**src/rtl/hazard_pkg.sv**
```systemverilog
// Shared types for the hazard control unit: FSM state encoding,
// scoreboard entry layout and the scoreboard match helper.
package hazard_pkg;

   typedef enum logic [1:0] {
      HC_RUN,
      HC_STALL,
      HC_FLUSH
   } hc_state_t;

   typedef struct packed {
      logic       valid;
      logic [4:0] rd;
   } sb_entry_t;

   // A read of x0 or a disabled read port never matches.
   function automatic logic rd_match(
      input sb_entry_t  e,
      input logic [4:0] addr,
      input logic       en
   );
      return en && (addr != 5'd0) && e.valid && (e.rd == addr);
   endfunction

endpackage

```
**src/rtl/hazard_scoreboard.sv**
```systemverilog
// In-flight destination tracker: a PEND_DEPTH-deep shift register
// of {valid, rd}, with combinational rs1/rs2 match against all entries.
// Ports: clk, reset_n, push_valid/push_rd (entry 0 input),
//        rs1/rs2 address + enable queries, hit (any match).
module hazard_scoreboard
   import hazard_pkg::*;
#(
   parameter int unsigned PEND_DEPTH = 3
) (
   input  logic       clk,
   input  logic       reset_n,
   input  logic       push_valid,
   input  logic [4:0] push_rd,
   input  logic [4:0] rs1_addr,
   input  logic       rs1_en,
   input  logic [4:0] rs2_addr,
   input  logic       rs2_en,
   output logic       hit
);

   sb_entry_t sb_q [PEND_DEPTH];
   sb_entry_t sb_d [PEND_DEPTH];

   always_comb begin
      sb_d[0].valid = push_valid;
      sb_d[0].rd    = push_rd;
      for (int i = 1; i < int'(PEND_DEPTH); i++) begin
         sb_d[i] = sb_q[i-1];
      end
   end

   always_ff @(posedge clk or negedge reset_n) begin
      if (!reset_n) begin
         for (int i = 0; i < int'(PEND_DEPTH); i++) begin
            sb_q[i] <= '0;
         end
      end else begin
         for (int i = 0; i < int'(PEND_DEPTH); i++) begin
            sb_q[i] <= sb_d[i];
         end
      end
   end

   always_comb begin
      hit = 1'b0;
      for (int i = 0; i < int'(PEND_DEPTH); i++) begin
         hit = hit
             | rd_match(sb_q[i], rs1_addr, rs1_en)
             | rd_match(sb_q[i], rs2_addr, rs2_en);
      end
   end

endmodule

```
**src/rtl/hazard_control_unit.sv**
```systemverilog
// Issue/stall/squash controller for the in-order pipeline.
// Inputs: decode operands, EX jump result. Outputs: stall_if, bubble_id,
// flush_if_id, redirect_valid/pc, saturating stall/flush counters.
module hazard_control_unit
   import hazard_pkg::*;
#(
   parameter int unsigned PEND_DEPTH   = 3,
   parameter int unsigned FLUSH_CYCLES = 1,
   parameter int unsigned CNT_W        = 16
) (
   input  logic             clk,
   input  logic             reset_n,
   input  logic             id_valid,
   input  logic [4:0]       id_rs1_addr,
   input  logic             id_rs1_rd_en,
   input  logic [4:0]       id_rs2_addr,
   input  logic             id_rs2_rd_en,
   input  logic [4:0]       id_rd_addr,
   input  logic             id_rd_wr_en,
   input  logic             ex_jump_taken,
   input  logic [31:0]      ex_jump_target,
   output logic             stall_if,
   output logic             bubble_id,
   output logic             flush_if_id,
   output logic             redirect_valid,
   output logic [31:0]      redirect_pc,
   output logic [CNT_W-1:0] stall_count,
   output logic [CNT_W-1:0] flush_count
);

   localparam int unsigned FW =
      (FLUSH_CYCLES > 1) ? $clog2(FLUSH_CYCLES) : 1;
   localparam logic [FW-1:0] FLUSH_LOAD = FW'(FLUSH_CYCLES - 1);

   hc_state_t         state_q, state_d;
   logic [FW-1:0]     fcnt_q, fcnt_d;
   logic [CNT_W-1:0]  stall_cnt_q, stall_cnt_d;
   logic [CNT_W-1:0]  flush_cnt_q, flush_cnt_d;

   logic hit;
   logic hazard;
   logic issue;
   logic push_valid;
   logic stall_int;
   logic bubble_int;
   logic flush_int;

   hazard_scoreboard #(
      .PEND_DEPTH (PEND_DEPTH)
   ) u_sb (
      .clk        (clk),
      .reset_n    (reset_n),
      .push_valid (push_valid),
      .push_rd    (id_rd_addr),
      .rs1_addr   (id_rs1_addr),
      .rs1_en     (id_rs1_rd_en),
      .rs2_addr   (id_rs2_addr),
      .rs2_en     (id_rs2_rd_en),
      .hit        (hit)
   );

   assign hazard = id_valid & hit;

   // Jump overrides everything; stall tracks the live hazard so the
   // consumer issues in the very cycle the hazard clears.
   always_comb begin
      state_d    = state_q;
      fcnt_d     = fcnt_q;
      stall_int  = 1'b0;
      bubble_int = 1'b0;
      flush_int  = 1'b0;
      issue      = 1'b0;
      if (ex_jump_taken) begin
         state_d    = HC_FLUSH;
         fcnt_d     = FLUSH_LOAD;
         flush_int  = 1'b1;
         bubble_int = 1'b1;
      end else begin
         case (state_q)
            HC_RUN, HC_STALL: begin
               if (hazard) begin
                  state_d    = HC_STALL;
                  stall_int  = 1'b1;
                  bubble_int = 1'b1;
               end else begin
                  state_d = HC_RUN;
                  issue   = id_valid;
               end
            end
            HC_FLUSH: begin
               flush_int  = 1'b1;
               bubble_int = 1'b1;
               if (fcnt_q == '0) begin
                  state_d = HC_RUN;
               end else begin
                  fcnt_d = fcnt_q - FW'(1);
               end
            end
            default: state_d = HC_RUN;
         endcase
      end
   end

   // Squashed and bubbled slots never create a pending entry.
   assign push_valid = issue & id_rd_wr_en;

   always_comb begin
      stall_cnt_d = stall_cnt_q;
      flush_cnt_d = flush_cnt_q;
      if (stall_int && (stall_cnt_q != '1)) begin
         stall_cnt_d = stall_cnt_q + CNT_W'(1);
      end
      if (flush_int && (flush_cnt_q != '1)) begin
         flush_cnt_d = flush_cnt_q + CNT_W'(1);
      end
   end

   always_ff @(posedge clk or negedge reset_n) begin
      if (!reset_n) begin
         state_q     <= HC_RUN;
         fcnt_q      <= '0;
         stall_cnt_q <= '0;
         flush_cnt_q <= '0;
      end else begin
         state_q     <= state_d;
         fcnt_q      <= fcnt_d;
         stall_cnt_q <= stall_cnt_d;
         flush_cnt_q <= flush_cnt_d;
      end
   end

   // While in reset the front end is held safe: nothing executes,
   // nothing is redirected.
   assign stall_if       = reset_n & stall_int;
   assign bubble_id      = ~reset_n | bubble_int;
   assign flush_if_id    = ~reset_n | flush_int;
   assign redirect_valid = reset_n & ex_jump_taken;
   assign redirect_pc    = reset_n ? ex_jump_target : 32'd0;
   assign stall_count    = stall_cnt_q;
   assign flush_count    = flush_cnt_q;

endmodule

```
**config.mk**
```make
export PLATFORM = ihp-sg13g2
export DESIGN_NAME = hazard_control_unit
export DESIGN_NICKNAME = d
export VERILOG_FILES = /design/src/rtl/hazard_pkg.sv /design/src/rtl/hazard_scoreboard.sv /design/src/rtl/hazard_control_unit.sv
export SDC_FILE = /design/constraint.sdc
export NUM_CORES = 1
export LEC_CHECK = 0
export BUFFER_PORTS_ARGS = -buffer_cell sg13g2_buf_4
export CAP_MARGIN = 5
export CORE_ASPECT_RATIO = 1.4
export CORE_UTILIZATION = 43
export DETAILED_ROUTE_END_ITERATION = 16
export GPL_TIMING_DRIVEN = 0
export PLACE_DENSITY = 0.7
export SETUP_SLACK_MARGIN = 0.1
export SYNTH_ARGS = -nofsm -noshare
export SYNTH_HDL_FRONTEND = slang
export SYNTH_HIERARCHICAL = 1
export SYNTH_SLANG_ARGS = --single-unit
```
**constraint.sdc**
```tcl
create_clock -name clk -period 4.8 [get_ports clk]
set_clock_uncertainty 0.05 [all_clocks]
set_input_delay 0.48 -clock clk [delete_from_list [all_inputs] [get_ports clk]]
set_output_delay 0.48 -clock clk [all_outputs]
set_load 0.02 [all_outputs]
```
==> metrics.csv, run 1 <==
stage,metric,value,unit
detailed_routing,Metal3 routed WL,4180,um
detailed_routing,final wirelength,11300,um
clocking,Post-CTS Setup Bufs,0,
placement,placed inst area,6780,um^2
floorplan,tapcell count,0,
clocking,CTS max path bufs,2,
timing,max_slew headroom,0.892,
global_routing,grt Metal4 use,0,
min_path,worst min-delay path category,flip-flop to flip-flop,
power_and_ir_drop,clock power share,0.152,
clocking,Clock Sinks,52,
clocking,CTS tree,done,
detailed_routing,Metal4 routed WL,230,um
layout,share of post-route cells with drive strength above 1,0.326,
critical_path,"Data arrival, critical path",1.76,ns
power_and_ir_drop,Cell Int Power,0.831,mW
global_routing,Metal2 Use GR,0.232,
timing,Max Slew Vio Count,0,
clocking,CTS resizes,0,
synth,Post-Syn Area,4930,um^2
timing,Worst-Margin Slew,0.271,ns
clocking,H-tree levels,3,
critical_path,Critical Path Fanout Max,8,
clocking,later-pin clock latency in the skew report,0.23,ns
power_and_ir_drop,Switching Share,0.218,
critical_path,reg2reg start,u_sb/sb_d[4],
power_and_ir_drop,Net Switching,0.232,mW
synth,synthesized instance count,273,
detailed_routing,initial drt markers,212,
flow_run,max cap viols,0,
floorplan,DIE WIDTH,125,um
floorplan,io pins,122,
synth,Synth top area share,0.517,
critical_path,nature of the critical path startpoint,input pin,
power_and_ir_drop,Leak Pwr,320,nW
global_routing,Most Crowded Layer GR,Metal2,
clocking,TritonCTS Buffers,9,
global_routing,gr usage total,0.0792,
timing,pins over their fanout limit,0,
global_routing,GR Overflow Total,0,
clocking,Worst-path clk slew,0.05,ns
layout,layout net count,472,
global_routing,largest net degree at the start of global routing,9,
critical_path,reg2reg path depth,11,
global_routing,vias in the first global route,2535,
global_routing,Metal3 Use GR,0.102,
detailed_routing,Routed Antenna Nets,0,
timing,Finish-stage setup viols,0,
synth,syn nets,327,
clocking,Root Driver,buf_4,
placement,PortBufs,121,
layout,final instance area,6930,um^2
synth,"Seq/Total Area, Yosys",0.517,
timing,minimum clock period after layout,2.29,ns
synth,warnings from Yosys,4,
detailed_routing,DRC,0,
critical_path,CP Capture Type,primary output,
layout,P&R area growth vs syn,40.7,%
critical_path,Worst Setup SP,reset_n,
layout,most frequent cells in the layout,"130 x buf_4, 52 x dfrbpq_1, 47 x and2_1",
timing,RSZ-0062 raised after global routing,no,
power_and_ir_drop,Pwr Density,153,nW/um^2
synth,largest cells by area after synthesis,"dfrbpq_1 52%, and2_1 8.7%, xor2_1 7.1%",
clocking,cts hold-fix bufs,0,
timing,hold slack final,0.164,ns
power_and_ir_drop,VDD IR max,2.50,mV
floorplan,core area,11200,um^2
synth,leading area contributor after synthesis,dfrbpq_1,
detailed_routing,Metal2 Routed Length,6930,um
placement,Post-DP HPWL,9490,um
detailed_routing,1st-pass router iterations,4,
power_and_ir_drop,Flop pwr share,0.636,
power_and_ir_drop,Gate power share,0.212,
timing,"Hold Vio Cnt, Final",0,
floorplan,die height,162,um
global_routing,antenna violations before repair,0,
run_status,status,completed,
timing,setup_tns,0,ns
timing,Max Freq,0.437,GHz
critical_path,Worst EP required,4.27,ns
critical_path,Worst R2R End,stall_count[8],
floorplan,Initial Utilization,0.440,
timing,Final period util,0.476,
placement,RD Place Congestion,0.531,
critical_path,Setup crit end,redirect_pc[26],
critical_path,Crit Path Class,input pin to primary output,
detailed_routing,vias per std cell,5.77,
synth,post-synthesis cell type count,29,
floorplan,# rows,33,
global_routing,first-pass GRT wire length,17600,um
layout,"commonest non-fill, non-tap cell in the layout",buf_4,
critical_path,FF-to-FF setup slack,2.91,ns
synth,synthesized area per cell,18.0,um^2
floorplan,Die ar.,20300,um^2
layout,# diodes,0,
detailed_routing,wire per inst,27.0,um
synth,number of synthesized register bits,52,
detailed_routing,via count,2422,
[power by group through the flow]
stage	combinational, mW	clock [mW]	sequential (mW)
after floorplan	0.0846	0	0.700
after global placement	0.223	0	0.683
after detailed placement	0.227	0	0.685
after CTS	0.228	0.167	0.677
after global routing	0.244	0.183	0.683
final	0.225	0.161	0.677
[worst max-delay path, stage by stage]
cell	delay [ns]
buf_4	0.08
buf_1	0.22
buf_1	0.25
buf_1	0.21
buf_1	0.13
buf_1	0.16
and2_1	0.12
buf_4	0.10
[synthesized netlist by cell type (all sizes together)]
cell type	number
inv	8
and3	5
nand3b	1
a21o	7
dfrbpq	52
nor2b	2
or2	1
o21ai	7
nand4	6
mux2	8
nor3	3
xnor2	15
buf	9
nand3	15
and4	6
or4	2
nand2b	3
nand2	12
xor2	24
nor4	13
nor2	6
and2	47
a21oi	21
[routing by layer]
metal | vias to the layer above | part of all wire
Metal5 | - | 0
Metal2 | 1116 | 0.61
Metal1 | 1276 | -
Metal3 | 30 | 0.37
Metal4 | 0 | 0.020
[through the flow]
step	utilization	setup slack [ns]	std cells	power [mW]
6_report	0.619	2.51	420	1.06
5_1_grt	0.619	2.33	420	1.11
4_1_cts	0.619	2.47	420	1.07
3_5_place_dp	0.605	2.48	407	0.912
3_3_place_gp	0.597	2.60	394	0.906
2_1_floorplan	-	2.87	273	0.784
[flip-flops by register name, indices dropped and copies added, names as in the netlist]
name and count:
u_sb/sb_q 6, state_q 2, flush_count 16, u_sb/sb_d 12, stall_count 16
[area by class of cell]
| class | count | area (um^2) |
|---|---|---|
| clock buffer | 9 | 131 |
| buffer | 9 | 85.3 |
| timing repair buffer | 134 | 1850 |
| multi-input combinational | 204 | 2250 |
| clock inverter | 4 | 21.8 |
| inverter | 8 | 43.5 |
| sequential | 52 | 2550 |
| fill | 580 | 4270 |
[cell families after synthesis]
| logic type | count (synthesis) | synth area share |
|---|---|---|
| XOR/XNOR | 39 | 0.115 |
| AO/OA/AOI/OAI | 35 | 0.0707 |
| flip-flops | 52 | 0.517 |
| AND/OR/NAND/NOR | 122 | 0.242 |
| buffers and inverters | 17 | 0.0262 |
| multiplexers | 8 | 0.0295 |
[worst min-delay path by stage]
stage	startpoint	endpoint	slack, ns	cells past startpoint
after floorplan	u_sb/sb_d[11]	u_sb/sb_d[5]	0.14	0
after global placement	u_sb/sb_d[11]	u_sb/sb_d[5]	0.15	0
after detailed placement	u_sb/sb_d[11]	u_sb/sb_d[5]	0.15	0
after CTS	u_sb/sb_d[11]	u_sb/sb_d[5]	0.17	0
after global routing	u_sb/sb_d[11]	u_sb/sb_d[5]	0.18	0
final	u_sb/sb_d[11]	u_sb/sb_d[5]	0.16	0
No activity file was read; power rests on OpenSTA's default activity.
==> run 2: changes to the inputs <==
--- a/config.mk
+++ b/config.mk
@@ -11,7 +11,7 @@
 export CORE_UTILIZATION = 43
 export DETAILED_ROUTE_END_ITERATION = 16
 export GPL_TIMING_DRIVEN = 0
-export PLACE_DENSITY = 0.7
+export PLACE_DENSITY = 0.73
 export SETUP_SLACK_MARGIN = 0.1
 export SYNTH_ARGS = -nofsm -noshare
 export SYNTH_HDL_FRONTEND = slang
==> constraint.sdc (replaced) <==
create_clock -name clk -period 2.04 [get_ports clk]
set_clock_uncertainty 0.05 [all_clocks]
set_input_delay 0.204 -clock clk [delete_from_list [all_inputs] [get_ports clk]]
set_output_delay 0.204 -clock clk [all_outputs]
set_load 0.02 [all_outputs]
==> run 2 against run 1 <==
Sequential share of layout area decreased by 0.75 points. Wire length about the same. First-iteration DRC count decreased by 24%. Global-route usage about the same. Combinational power increased by 140%. Sequential power increased by 130%. Design area increased by 2.1%. Largest cell class unchanged. Highest routed layer unchanged.
==> metrics.csv, run 2 (same netlist as run 1, synthesis figures left out) <==
stage,metric,value,unit,change
clocking,Root Driver,buf_4,,
critical_path,Worst R2R End,stall_count[10],,
timing,RSZ-0062 raised after global routing,no,,
floorplan,Die ar.,20300,um^2,unchanged
timing,Max Freq,0.556,GHz,
critical_path,reg2reg start,u_sb/sb_q[3],,
floorplan,die height,162,um,unchanged
power_and_ir_drop,Leak Pwr,314,nW,-1.8%
layout,layout net count,480,,+1.7%
placement,Post-DP HPWL,9380,um,-1.1%
placement,RD Place Congestion,0.570,,+7.2%
layout,final instance area,7070,um^2,+2.1%
global_routing,gr usage total,0.0790,,-0.000253
timing,setup_tns,0,ns,unchanged
power_and_ir_drop,Net Switching,0.543,mW,+130%
detailed_routing,vias per std cell,5.59,,-3.0%
run_status,status,completed,,
detailed_routing,Routed Antenna Nets,0,,unchanged
critical_path,Critical Path Fanout Max,8,,unchanged
clocking,Worst-path clk slew,0.05,ns,about the same
power_and_ir_drop,Gate power share,0.215,,+0.003
critical_path,CP Capture Type,flip-flop,,
layout,P&R area growth vs syn,43.6,%,
placement,placed inst area,6780,um^2,+0.11%
critical_path,Worst EP required,2.11,ns,-2.16 ns
floorplan,tapcell count,0,,unchanged
critical_path,"Data arrival, critical path",1.86,ns,+0.10 ns
critical_path,Crit Path Class,flip-flop to flip-flop,,
detailed_routing,via count,2393,,-1.2%
global_routing,first-pass GRT wire length,17500,um,-0.33%
timing,Final period util,0.882,,
min_path,worst min-delay path category,input pin to flip-flop,,
timing,pins over their fanout limit,0,,unchanged
floorplan,DIE WIDTH,125,um,unchanged
timing,"Hold Vio Cnt, Final",0,,unchanged
global_routing,grt Metal4 use,0.00281,,+0.00281
timing,Worst-Margin Slew,0.236,ns,-0.0346 ns
min_path,WHS Path Cells,1,,+1
power_and_ir_drop,Switching Share,0.217,,-0.00126
detailed_routing,1st-pass router iterations,4,,unchanged
timing,Finish-stage setup viols,0,,unchanged
timing,max_slew headroom,0.906,,+0.0138
critical_path,FF-to-FF setup slack,0.24,ns,-2.67 ns
min_path,Hold EP,state_q[1],,
critical_path,Worst Setup SP,u_sb/sb_q[3],,
global_routing,vias in the first global route,2541,,+0.24%
critical_path,nature of the critical path startpoint,flip-flop,,
layout,# diodes,0,,unchanged
power_and_ir_drop,VDD IR max,4.07,mV,+63%
power_and_ir_drop,Flop pwr share,0.634,,-0.002
floorplan,# rows,33,,unchanged
global_routing,Metal2 Use GR,0.221,,-0.0108
timing,minimum clock period after layout,1.80,ns,
clocking,later-pin clock latency in the skew report,0.23,ns,about the same
clocking,CTS max path bufs,2,,unchanged
global_routing,Most Crowded Layer GR,Metal2,,
layout,Fillers,557,,-4.0%
global_routing,GR Overflow Total,0,,unchanged
floorplan,io pins,122,,unchanged
layout,share of post-route cells with drive strength above 1,0.334,,+0.00792
detailed_routing,DRC,0,,unchanged
timing,Max Slew Vio Count,0,,unchanged
power_and_ir_drop,Cell Int Power,1.96,mW,+140%
power_and_ir_drop,Pwr Density,354,nW/um^2,+130%
layout,"commonest non-fill, non-tap cell in the layout",buf_4,,
min_path,min-delay src,ex_jump_taken,,
floorplan,Initial Utilization,0.440,,unchanged
detailed_routing,final wirelength,11300,um,about the same
clocking,Clock Sinks,52,,unchanged
floorplan,core area,11200,um^2,unchanged
flow_run,max cap viols,0,,unchanged
placement,PortBufs,121,,unchanged
clocking,TritonCTS Buffers,9,,unchanged
global_routing,Metal3 Use GR,0.107,,+0.00511
clocking,H-tree levels,3,,unchanged
layout,most frequent cells in the layout,"130 x buf_4, 52 x dfrbpq_1, 46 x and2_1",,
global_routing,largest net degree at the start of global routing,9,,unchanged
detailed_routing,initial drt markers,162,,-24%
global_routing,antenna violations before repair,0,,unchanged
clocking,CTS tree,done,,
critical_path,reg2reg path depth,11,,unchanged
power_and_ir_drop,clock power share,0.150,,-0.002
detailed_routing,wire per inst,26.5,um,-1.9%
## run 2: worst max-delay path, stage by stage, from the launching register on
cell	delay [ns]
dfrbpq_1	0.19
xor2_1	0.11
nor4_2	0.17
nand3_1	0.12
a21o_1	0.14
nand3_1	0.08
nor2b_2	0.15
and4_1	0.20
buf_2	0.10
buf_2	0.12
nand4_1	0.13
xnor2_1	0.11
## run 2: worst max-delay path by stage
stage / end / slack [ns] / depth (start not counted)
after floorplan: stall_count[13] / 0.44 / 9
after global placement: stall_count[13] / 0.12 / 10
after detailed placement: stall_count[10] / -0.04 / 12
after CTS: stall_count[10] / 0.15 / 11
after global routing: stall_count[11] / 0.11 / 11
final: stall_count[10] / 0.24 / 11
## run 2: what timing repair did
action                                 in CTS  in global routing
hold buffers                                5                  0
gates resized for setup                     2                  4
pin swaps                                   0                  3
setup endpoints to repair                   4                  5
endpoints found under the hold margin       5                  0
setup buffers                               0                  2
## run 2: stage by stage
step | total power [mW] | instances | hold slack, ns | setup slack, ns | utilization
after global placement | 2.13 | 394 | 0.154 | 0.117 | 0.597
final | 2.51 | 428 | 0.0306 | 0.242 | 0.632
after floorplan | 1.85 | 273 | 0.144 | 0.439 | -
after global routing | 2.61 | 428 | 0.000232 | 0.112 | 0.632
after CTS | 2.53 | 426 | 0.0159 | 0.148 | 0.628
after detailed placement | 2.15 | 408 | 0.152 | -0.0432 | 0.606
## run 2: power groups by stage
stage / registers [mW] / clock network (mW) / logic, mW
floorplan: 1.65 / 0 / 0.199
global placement: 1.61 / 0 / 0.521
detailed placement: 1.61 / 0 / 0.536
CTS: 1.59 / 0.390 / 0.546
global route: 1.60 / 0.423 / 0.587
finish: 1.59 / 0.376 / 0.540
## run 2: final cells by class
type / count / area [um^2] / share of cell area
Timing Repair Buffer: 142 / 1960 / 0.277
Sequential cell: 52 / 2550 / 0.360
Clock inverter: 4 / 21.8 / 0.00308
Clock buffer: 9 / 131 / 0.0185
Inverter: 8 / 43.5 / 0.00616
Buffer: 9 / 85.3 / 0.0121
Multi-Input combinational cell: 204 / 2290 / 0.323
## run 2: metal layers
metal / vias up / part of all wire / routed length (um)
Metal1: 1291 / - / -
Metal2: 1063 / 0.60 / 6790
Metal3: 39 / 0.38 / 4330
Metal4: 0 / 0.020 / 223
Metal5: - / 0 / 0
==> run 3: changes to the inputs <==
--- a/config.mk
+++ b/config.mk
@@ -8,10 +8,10 @@
 export BUFFER_PORTS_ARGS = -buffer_cell sg13g2_buf_4
 export CAP_MARGIN = 5
 export CORE_ASPECT_RATIO = 1.4
-export CORE_UTILIZATION = 43
+export CORE_UTILIZATION = 45
 export DETAILED_ROUTE_END_ITERATION = 16
 export GPL_TIMING_DRIVEN = 0
-export PLACE_DENSITY = 0.73
+export PLACE_DENSITY_LB_ADDON = 0.25
 export SETUP_SLACK_MARGIN = 0.1
 export SYNTH_ARGS = -nofsm -noshare
 export SYNTH_HDL_FRONTEND = slang
==> run 3 against run 2 <==
First-iteration DRC count up 2.5%. Sequential cell count unchanged. Count of clock-buffer cells in the layout unchanged. Hold slack better by 0.048 ns. Global-route usage up 0.46 points. Die area down 3.4%. Core utilization up 3.5 points. Setup slack better by 0.0091 ns. Design area up 0.10%. Combinational power up 1%. Critical path type is now flip-flop to primary output.
==> metrics.csv, run 3 (same netlist as run 1, synthesis figures left out) <==
stage,metric,value,unit,change
floorplan,io pins,122,,unchanged
timing,max_slew headroom,0.905,,about the same
placement,Place WS,0.0134,ns,+0.0566 ns
layout,most frequent cells in the layout,"131 x buf_4, 52 x dfrbpq_1, 47 x and2_1",,
floorplan,core area,10600,um^2,-5.1%
global_routing,first-pass GRT wire length,18000,um,+2.8%
global_routing,vias in the first global route,2484,,-2.2%
clocking,CTS max path bufs,2,,unchanged
layout,"Cell Count, Final, Fillers Out",427,,-0.23%
timing,Max Slew Vio Count,0,,unchanged
critical_path,reg2reg path depth,11,,unchanged
timing,hold slack final,0.0787,ns,+0.0480 ns
timing,"Hold Vio Cnt, Final",0,,unchanged
global_routing,GR Overflow Total,0,,unchanged
critical_path,FF-to-FF setup slack,0.26,ns,+0.02 ns
global_routing,antenna violations before repair,0,,unchanged
power_and_ir_drop,Pwr Density,356,nW/um^2,+0.60%
timing,setup_tns,0,ns,unchanged
critical_path,CP Cell Sequence,"xor2_1, nor4_2, nand3_1, a21o_1, nand3_1, nor2b_2, and2_1, and2_1, buf_4",,
detailed_routing,DRC,0,,unchanged
floorplan,die height,159,um,-1.8%
clocking,TritonCTS Buffers,9,,unchanged
global_routing,largest net degree at the start of global routing,9,,unchanged
clocking,later-pin clock latency in the skew report,0.24,ns,about the same
placement,RD Place Congestion,0.526,,-7.6%
detailed_routing,Routed Antenna Nets,0,,unchanged
clocking,Worst-path clk slew,0.05,ns,about the same
power_and_ir_drop,VDD IR max,4.53,mV,+11%
placement,placed cells,408,,unchanged
detailed_routing,wire per inst,27.5,um,+3.7%
critical_path,Crit Path Class,flip-flop to primary output,,
critical_path,nature of the critical path startpoint,flip-flop,,
floorplan,Die ar.,19600,um^2,-3.4%
timing,pins over their fanout limit,0,,unchanged
critical_path,"Data arrival, critical path",1.54,ns,-0.32 ns
floorplan,tapcell count,0,,unchanged
critical_path,reg2reg start,u_sb/sb_q[2],,
detailed_routing,1st-pass router iterations,4,,unchanged
clocking,Root Driver,buf_4,,
clocking,CTS tree,done,,
timing,Max Freq,0.559,GHz,+0.51%
critical_path,crit-path max cell delay,0.20,ns,about the same
floorplan,# rows,32,,-3.0%
layout,P&R area growth vs syn,43.7,%,
placement,Post-DP HPWL,9710,um,+3.5%
critical_path,critical path's slowest cell,dfrbpq_1,,
critical_path,Worst EP required,1.79,ns,-0.32 ns
min_path,Hold EP,u_sb/sb_d[11],,
layout,"commonest non-fill, non-tap cell in the layout",buf_4,,
timing,minimum clock period after layout,1.79,ns,-0.00909 ns
layout,layout net count,479,,-0.21%
layout,# diodes,0,,unchanged
min_path,worst min-delay path category,input pin to flip-flop,,
placement,PortBufs,121,,unchanged
timing,RSZ-0062 raised after global routing,no,,
layout,Fillers,521,,-6.5%
timing,Finish-stage setup viols,0,,unchanged
power_and_ir_drop,Leak Pwr,278,nW,-11%
layout,footprint of the multi-input gates,2290,um^2,unchanged
min_path,min-delay src,id_rd_wr_en,,
layout,share of post-route cells with drive strength above 1,0.335,,+0.000782
detailed_routing,vias per std cell,5.70,,+2.0%
clocking,H-tree levels,3,,unchanged
detailed_routing,initial drt markers,166,,+2.5%
layout,FF/Latch Area,2550,um^2,unchanged
clocking,Post-CTS Setup Bufs,0,,unchanged
floorplan,DIE WIDTH,123,um,-1.6%
detailed_routing,final wirelength,11700,um,+3.4%
timing,Worst-Margin Slew,0.238,ns,+0.00154 ns
detailed_routing,via count,2434,,+1.7%
critical_path,Worst R2R End,stall_count[10],,
floorplan,Initial Utilization,0.464,,+0.0237
global_routing,gr usage total,0.0835,,+0.00458
run_status,status,completed,,
layout,utilization after layout,0.666,,+0.0347
timing,Final WS setup,0.251,ns,+0.00909 ns
flow_run,max cap viols,0,,unchanged
critical_path,Critical Path Fanout Max,5,,-3
min_path,WHS Path Cells,2,,+1
critical_path,CP Capture Type,primary output,,
timing,Final period util,0.877,,-0.00445
clocking,Clock Sinks,52,,unchanged
-- run 3: cell type report --
class                      count  share of cell area
sequential                    52               0.360
multi-input combinational    204               0.323
inverter                       8             0.00615
buffer                         9              0.0120
clock inverter                 4             0.00308
clock buffer                   9              0.0185
timing repair buffer         141               0.277
-- run 3: layer usage --
layer,vias up,track usage,routed length [um]
Metal2,1099,0.256,7540
Metal5,-,0,8
Metal3,43,0.0972,3890
Metal1,1288,-,-
Metal4,4,0.00166,285
-- run 3: report_power, final --
| group | switching (mW) | internal [mW] | total (mW) |
|---|---|---|---|
| logic | 0.263 | 0.284 | 0.546 |
| registers | 0.0801 | 1.51 | 1.59 |
| clock network | 0.217 | 0.169 | 0.386 |
| total | 0.560 | 1.96 | 2.52 |
-- run 3: per-stage QoR --
step	cell area (um^2)	power [mW]
2_1_floorplan	4930	1.85
3_3_place_gp	6680	2.13
3_5_place_dp	6780	2.15
4_1_cts	7020	2.54
5_1_grt	7080	2.63
6_report	7080	2.52
-- run 3: repair_timing --
action,in CTS,in global routing
endpoints found under the setup margin,1,10
resized for setup,1,6
pin swaps,0,2
hold endpoints to repair,5,1
hold buffers,5,1
-- run 3: worst max path at each step --
stage | slack, ns | from | to | depth (start not counted)
6_report | 0.25 | u_sb/sb_q[2] | stall_if | 9
5_1_grt | 0.08 | u_sb/sb_q[2] | stall_if | 9
4_1_cts | 0.16 | u_sb/sb_q[2] | stall_count[8] | 11
3_5_place_dp | 0.01 | id_rs1_addr[2] | stall_count[8] | 12
3_3_place_gp | 0.16 | id_rs2_addr[2] | stall_count[14] | 10
2_1_floorplan | 0.44 | id_rs2_addr[2] | stall_count[13] | 9
-- run 3: critical path, delay by kind of cell, from the launching register on --
family          cells  cell delay (ns)
simple gates        6             0.74
flops               1             0.20
buf+inv             1             0.10
xor+xnor            1             0.12
compound gates      1             0.14
